## src/rtl/gate_response_checker_settle_timer.sv

```systemverilog
// Loadable down-counter that measures how long a stimulus vector has been
// held. tc is high while the count sits at zero.
module settle_timer #(
   parameter int W = 4
) (
   input  logic         clk,
   input  logic         rst_n,
   input  logic         load,
   input  logic [W-1:0] load_val,
   input  logic         en,
   output logic         tc
);

   logic [W-1:0] cnt;

   // Load takes priority; otherwise count down while enabled and stop at zero.
   always_ff @(posedge clk) begin
      if (!rst_n) begin
         cnt <= '0;
      end else if (load) begin
         cnt <= load_val;
      end else if (en && (cnt != '0)) begin
         cnt <= cnt - 1'b1;
      end
   end

   assign tc = (cnt == '0);

endmodule

```

## config.mk

```make
export PLATFORM = ihp-sg13g2
export DESIGN_NAME = settle_timer
export DESIGN_NICKNAME = d
export VERILOG_FILES = /design/src/rtl/gate_response_checker_settle_timer.sv
export SDC_FILE = /design/constraint.sdc
export NUM_CORES = 1
export LEC_CHECK = 0
export BUFFER_PORTS_ARGS = -buffer_cell sg13g2_buf_2
export CORE_AREA = 18 18 81 84
export CTS_CLUSTER_DIAMETER = 120
export DETAILED_ROUTE_END_ITERATION = 10
export DIE_AREA = 0 0 99 102
export PLACE_DENSITY_LB_ADDON = 0.12
export SLEW_MARGIN = 20
export SYNTH_ARGS = -nofsm -noshare
export SYNTH_HDL_FRONTEND = slang
export SYNTH_SLANG_ARGS = --single-unit
```

## constraint.sdc

```tcl
create_clock -name clk -period 0.8 [get_ports clk]
set_input_delay 0.08 -clock clk [delete_from_list [all_inputs] [get_ports clk]]
set_output_delay 0.08 -clock clk [all_outputs]
set_load 0.02 [all_outputs]
```

After elaboration in Yosys (flattened, before gate mapping). Index checks and enable logic that the tools add are counted.

Register bits: 4. Bits of input ports: 8. Output and inout bits: 1. Logic and storage cells: 8.

$add $sub $neg: 1. Multiplexer cells: 2. Reduce and logical (&&, ||, !) cells: 4.

Operators by type and width (count): $mux 4 (2); $logic_not 4->1 (1); $reduce_bool 4->1 (1); $sub 4x1->4 const B (1); $reduce_bool 2->1 (1); $logic_and 1x1->1 (1).

Longest topological paths before layout.
Word-level depth: 4. Gate-level depth with buffers: 3. Depth with buffers taken out: 3.

Worst setup path before layout. OpenSTA, ideal clock, no wires.

Path kind: register -> register. From: register cnt[1]. To: register cnt[1]. Library setup time: 0.123 ns. Arrival time: 0.668 ns. Setup slack: 0.009 ns. Stages on the path, launching flop included: 4. Buffers on the path: 0. Clock period less this slack: 0.791 ns. Cell sequence: dfrbpq_1 > nor4_2 > or3_1 > a21oi_2.

Cells in the longest elaborated chain, start to end: 3. Elaborated cells on any way between the ends: 6.

Ends and longest elaborated chain: start, declared (line 14) `logic [W-1:0] cnt;`; start signal, assigned (line 21) `cnt <= load_val;`; start signal, assigned (line 23) `cnt <= cnt - 1'b1;`; $sub 4x1->4 or $reduce_bool 4->1 (tied branches) (line 23, 22); $mux 4 or $logic_and 1x1->1 (tied branches) (line 22) `end else if (en && (cnt != '0)) begin`; $mux 4 or $reduce_bool 2->1 (tied branches).

Parallel ways exist; a longest one is shown, timed or not. The select of a mux whose other input is x is not followed. A chain may end at the register's enable or synchronous reset.

Worst setup path after layout.
From: register cnt[0]. To: output port tc.

Cells in the longest elaborated chain, start to end: 1.

Ends and longest elaborated chain: $logic_not 4->1 (line 27) `assign tc = (cnt == '0);`; end, declared (line 11) `output logic tc`.

Every way passes these cells.

==> run summary <==
The weighted congestion reported at the end of routability-driven placement is between 0.4 and 0.5. Counting every sink on the clock net gives 4. The violation count after the first detailed-route iteration came out at 10. The final core utilization came out at 0.138. The initial antenna violation count came out at 0. The source-to-sink clock delay at the later pin of the worst-skew pair came out at 0.14 ns. The first element of the critical path is cnt[0]$_SDFFE_PN0P_. The startpoint identified for the worst register-to-register timing path is cnt[0]$_SDFFE_PN0P_. The instance count after placement with tap cells included is 40. Averaged over all synthesized cells, the footprint is 15.0 um2. The area of the core is 0.00401 mm2. The number of instances resized during post-cts repair came out at 0. Of the synthesized area, sequential elements account for 0.452. The tightest slew margin relative to the limit is 0.942. The final global-route overflow total is 0. Setup repair after global routing left no endpoint under its margin. The final number of hold-violating endpoints came out at 0. The repair_antennas step left the layout with diodes totalling 0.

The initial standard-cell utilization of the core is 0.108. Setup total negative slack on the finished layout was measured at 0 ns. In this run the worst path has a maximum fanout of 4. The clock-pin slew on the worst setup and hold paths is 0.03 ns. STA classifies the critical path startpoint as a flip-flop. The pin count of the biggest net entering global routing came out at 7. The net count reported at finish is 53. The worst path required time came out at approximately 0.7 ns.

The count of standard-cell rows is 17. By startpoint and endpoint, the worst setup path is classified as reg -> out. The critical path goes through nor4_2, buf_2. The worst slack after detailed placement is between 0.1 and 0.15 ns. The number of cells in the finished layout apart from fillers is 43. For this design the static power due to leakage is 214 nW. The number of port buffers came out at 8. The count of cells along the worst register-to-register path is 3. The detailed-routing iteration count for the pre-antenna-repair pass came out at 2. The number of distinct standard cells referenced by the synthesized netlist came out at 14. TritonCTS built the clock tree. The number of top-level pins is 9. The worst hold path was traced through 3 stages. The residual DRC count came out at 0.

The final cycle utilization of the critical path came out at 0.928. The flow inserted 0 tap cells. The maximum resistive drop on vdd is 0.00166 V. The area added between synthesis and finish is 28.0%. For the final database, setup skew stands at 0.00135 ns. The global-route wire length before repair is 1570 um. In this run the power density over the cells is 881 mW/mm2. Once the clock tree was built, the setup fixing pass inserted 0 buffers.

The overall die area is between 0.01 and 0.015 mm2. The floorplan step set the die height to 102 um. The cell count after synthesis came out at 29.

The run finished with clean final reports. In this run the remaining antenna-violating nets after routing total 0. The fraction of final layout cells sized beyond drive strength 1 came out at 0.302.

The largest registers in the layout are cnt: 4 flops. The worst hold path terminates at cnt[3]$_SDFFE_PN0P_. The register containing the most flip-flops in the final layout is cnt. The total standard cell area after synthesis is ~430 um2. The slowest stage of the critical path is the dfrbpq_1 cell. The worst hold-check slack is 0.110 ns.

The clock root buffer is buf_2. In the final layout, the multi-input gates occupy 214 um2. Wires add up to 985 um. The register area came out at 196 um2. The via count is 214. The tightest min-delay check is of the in -> reg type. The final number of max-transition violations came out at 0.

The per-cell routed wire length is 22.9 um. The source of the worst hold timing path is load_val[3]. The number of warnings issued by yosys is 1. The worst-case setup margin in the final layout came out at 0.0572 ns.

Grouping stages by cell kind, the critical path spends the most delay in flip-flops. The maximum frequency from static timing analysis came out at 1.35 GHz. The number of max-fanout violations in the final report is 0. The flip-flop count of the largest register, all copies and words added came out at 4. The total number of H-tree levels is 1. The number of hold buffers added after CTS is 0. After synthesis the netlist holds a flip-flop and latch count of 4.

The via count of the first global-routing pass is 241. The fill cell instance count of the final layout is about 310. The critical path arrival came out at 0.66 ns. The count of endpoints failing setup in the final report is 0. No sink is reached through more buffers than the 2 on the longest clock path. The transition time at the pin with the least slew margin came out at 0.146 ns. In this design, the stage delay of the slowest critical-path cell is 0.20 ns. Across the run, the number of max-cap violations was 0. Buffers inserted during clock tree synthesis total 3. Measured along the x axis, the die boundary spans 99 um.

The endpoint identified for the worst register-to-register timing path is cnt[1]$_SDFFE_PN0P_. The reg2reg setup slack came out at between 0.1 and 0.15 ns. The total routing usage reported by global routing is 0.0161. The number of buffer and inverter stages on the critical path is 1. The worst setup path is captured at a primary output. Once detailed placement completed, the half-perimeter wirelength came to around 810 um. The minimum clock period after layout came out at 0.743 ns. The via density per instance came out at 4.98.
==> synth_stat cells <==
cell type / count / share of area
a21oi_1: 4 / 0.084
dfrbpq_1: 4 / 0.45
o21ai_1: 4 / 0.084
inv_1: 3 / 0.038
nand2b_1: 2 / 0.042
nand3_1: 2 / 0.042
nor2b_1: 2 / 0.042
nor3_1: 2 / 0.042
a21oi_2: 1 / 0.033
nor4_1: 1 / 0.025
nor4_2: 1 / 0.050
or2_1: 1 / 0.021
or3_1: 1 / 0.029
tiehi: 1 / 0.017
==> per-layer routing <==
metal	global-route usage	vias up	routed length, um
Metal1	-	131	-
Metal2	0.0395	83	615
Metal3	0.0260	0	370
Metal4	0	0	0
Metal5	0	-	0
==> report_power, final <==
group	internal (W)	switching [W]
clock network	0.0000732	0.0000542
logic	0.0000312	0.0000331
registers	0.000287	0.0000103
==> final cells by class <==
| type | count | area share |
|---|---|---|
| Multi-Input combinational cell | 21 | 0.386 |
| Sequential cell | 4 | 0.353 |
| Timing Repair Buffer | 8 | 0.131 |
| Tie cell | 4 | 0.0523 |
| Clock buffer | 3 | 0.0490 |
| Inverter | 3 | 0.0294 |
==> worst register-to-register path, stage delays in order (launching register included) <==
cell and delay (ns):
dfrbpq_1 0.20, nand2b_1 0.15, or3_1 0.16, a21oi_2 0.05
==> through the flow <==
step	total power [W]	cell area [um2]
after floorplan	0.000336	455
after global placement	0.000368	528
after detailed placement	0.000366	528
after CTS	0.000495	555
after global routing	0.000521	555
final	0.000489	555
==> cells by family (layout without fill, tap and decap cells) <==
group           Yosys count  in the layout  share of synthesized area
other cells               1              4                     0.0167
compound gates            9              9                      0.201
simple gates             12             12                      0.293
flops                     4              4                      0.452
buf+inv                   3             14                     0.0377
==> placed cells by master, fill, tap and decap left out, drive strengths merged <==
master,n
a21oi,5
buf,11
dfrbpq,4
inv,3
nand2b,2
nand3,2
nor2b,2
nor3,2
nor4,2
o21ai,4
or2,1
or3,1
tiehi,4
==> worst max-delay path by stage <==
| stage | to | cells after the start | slack [ns] |
|---|---|---|---|
| 3_3_place_gp | cnt[2]$_SDFFE_PN0P_ | 3 | 0.1 |
| 6_report | tc | 2 | 0.06 |
| 2_1_floorplan | cnt[1]$_SDFFE_PN0P_ | 3 | 0.009 |
| 3_5_place_dp | cnt[1]$_SDFFE_PN0P_ | 3 | 0.10 |
| 5_1_grt | tc | 2 | 0.0002 |
| 4_1_cts | tc | 2 | 0.01 |
(Power assumes the default switching activity.)
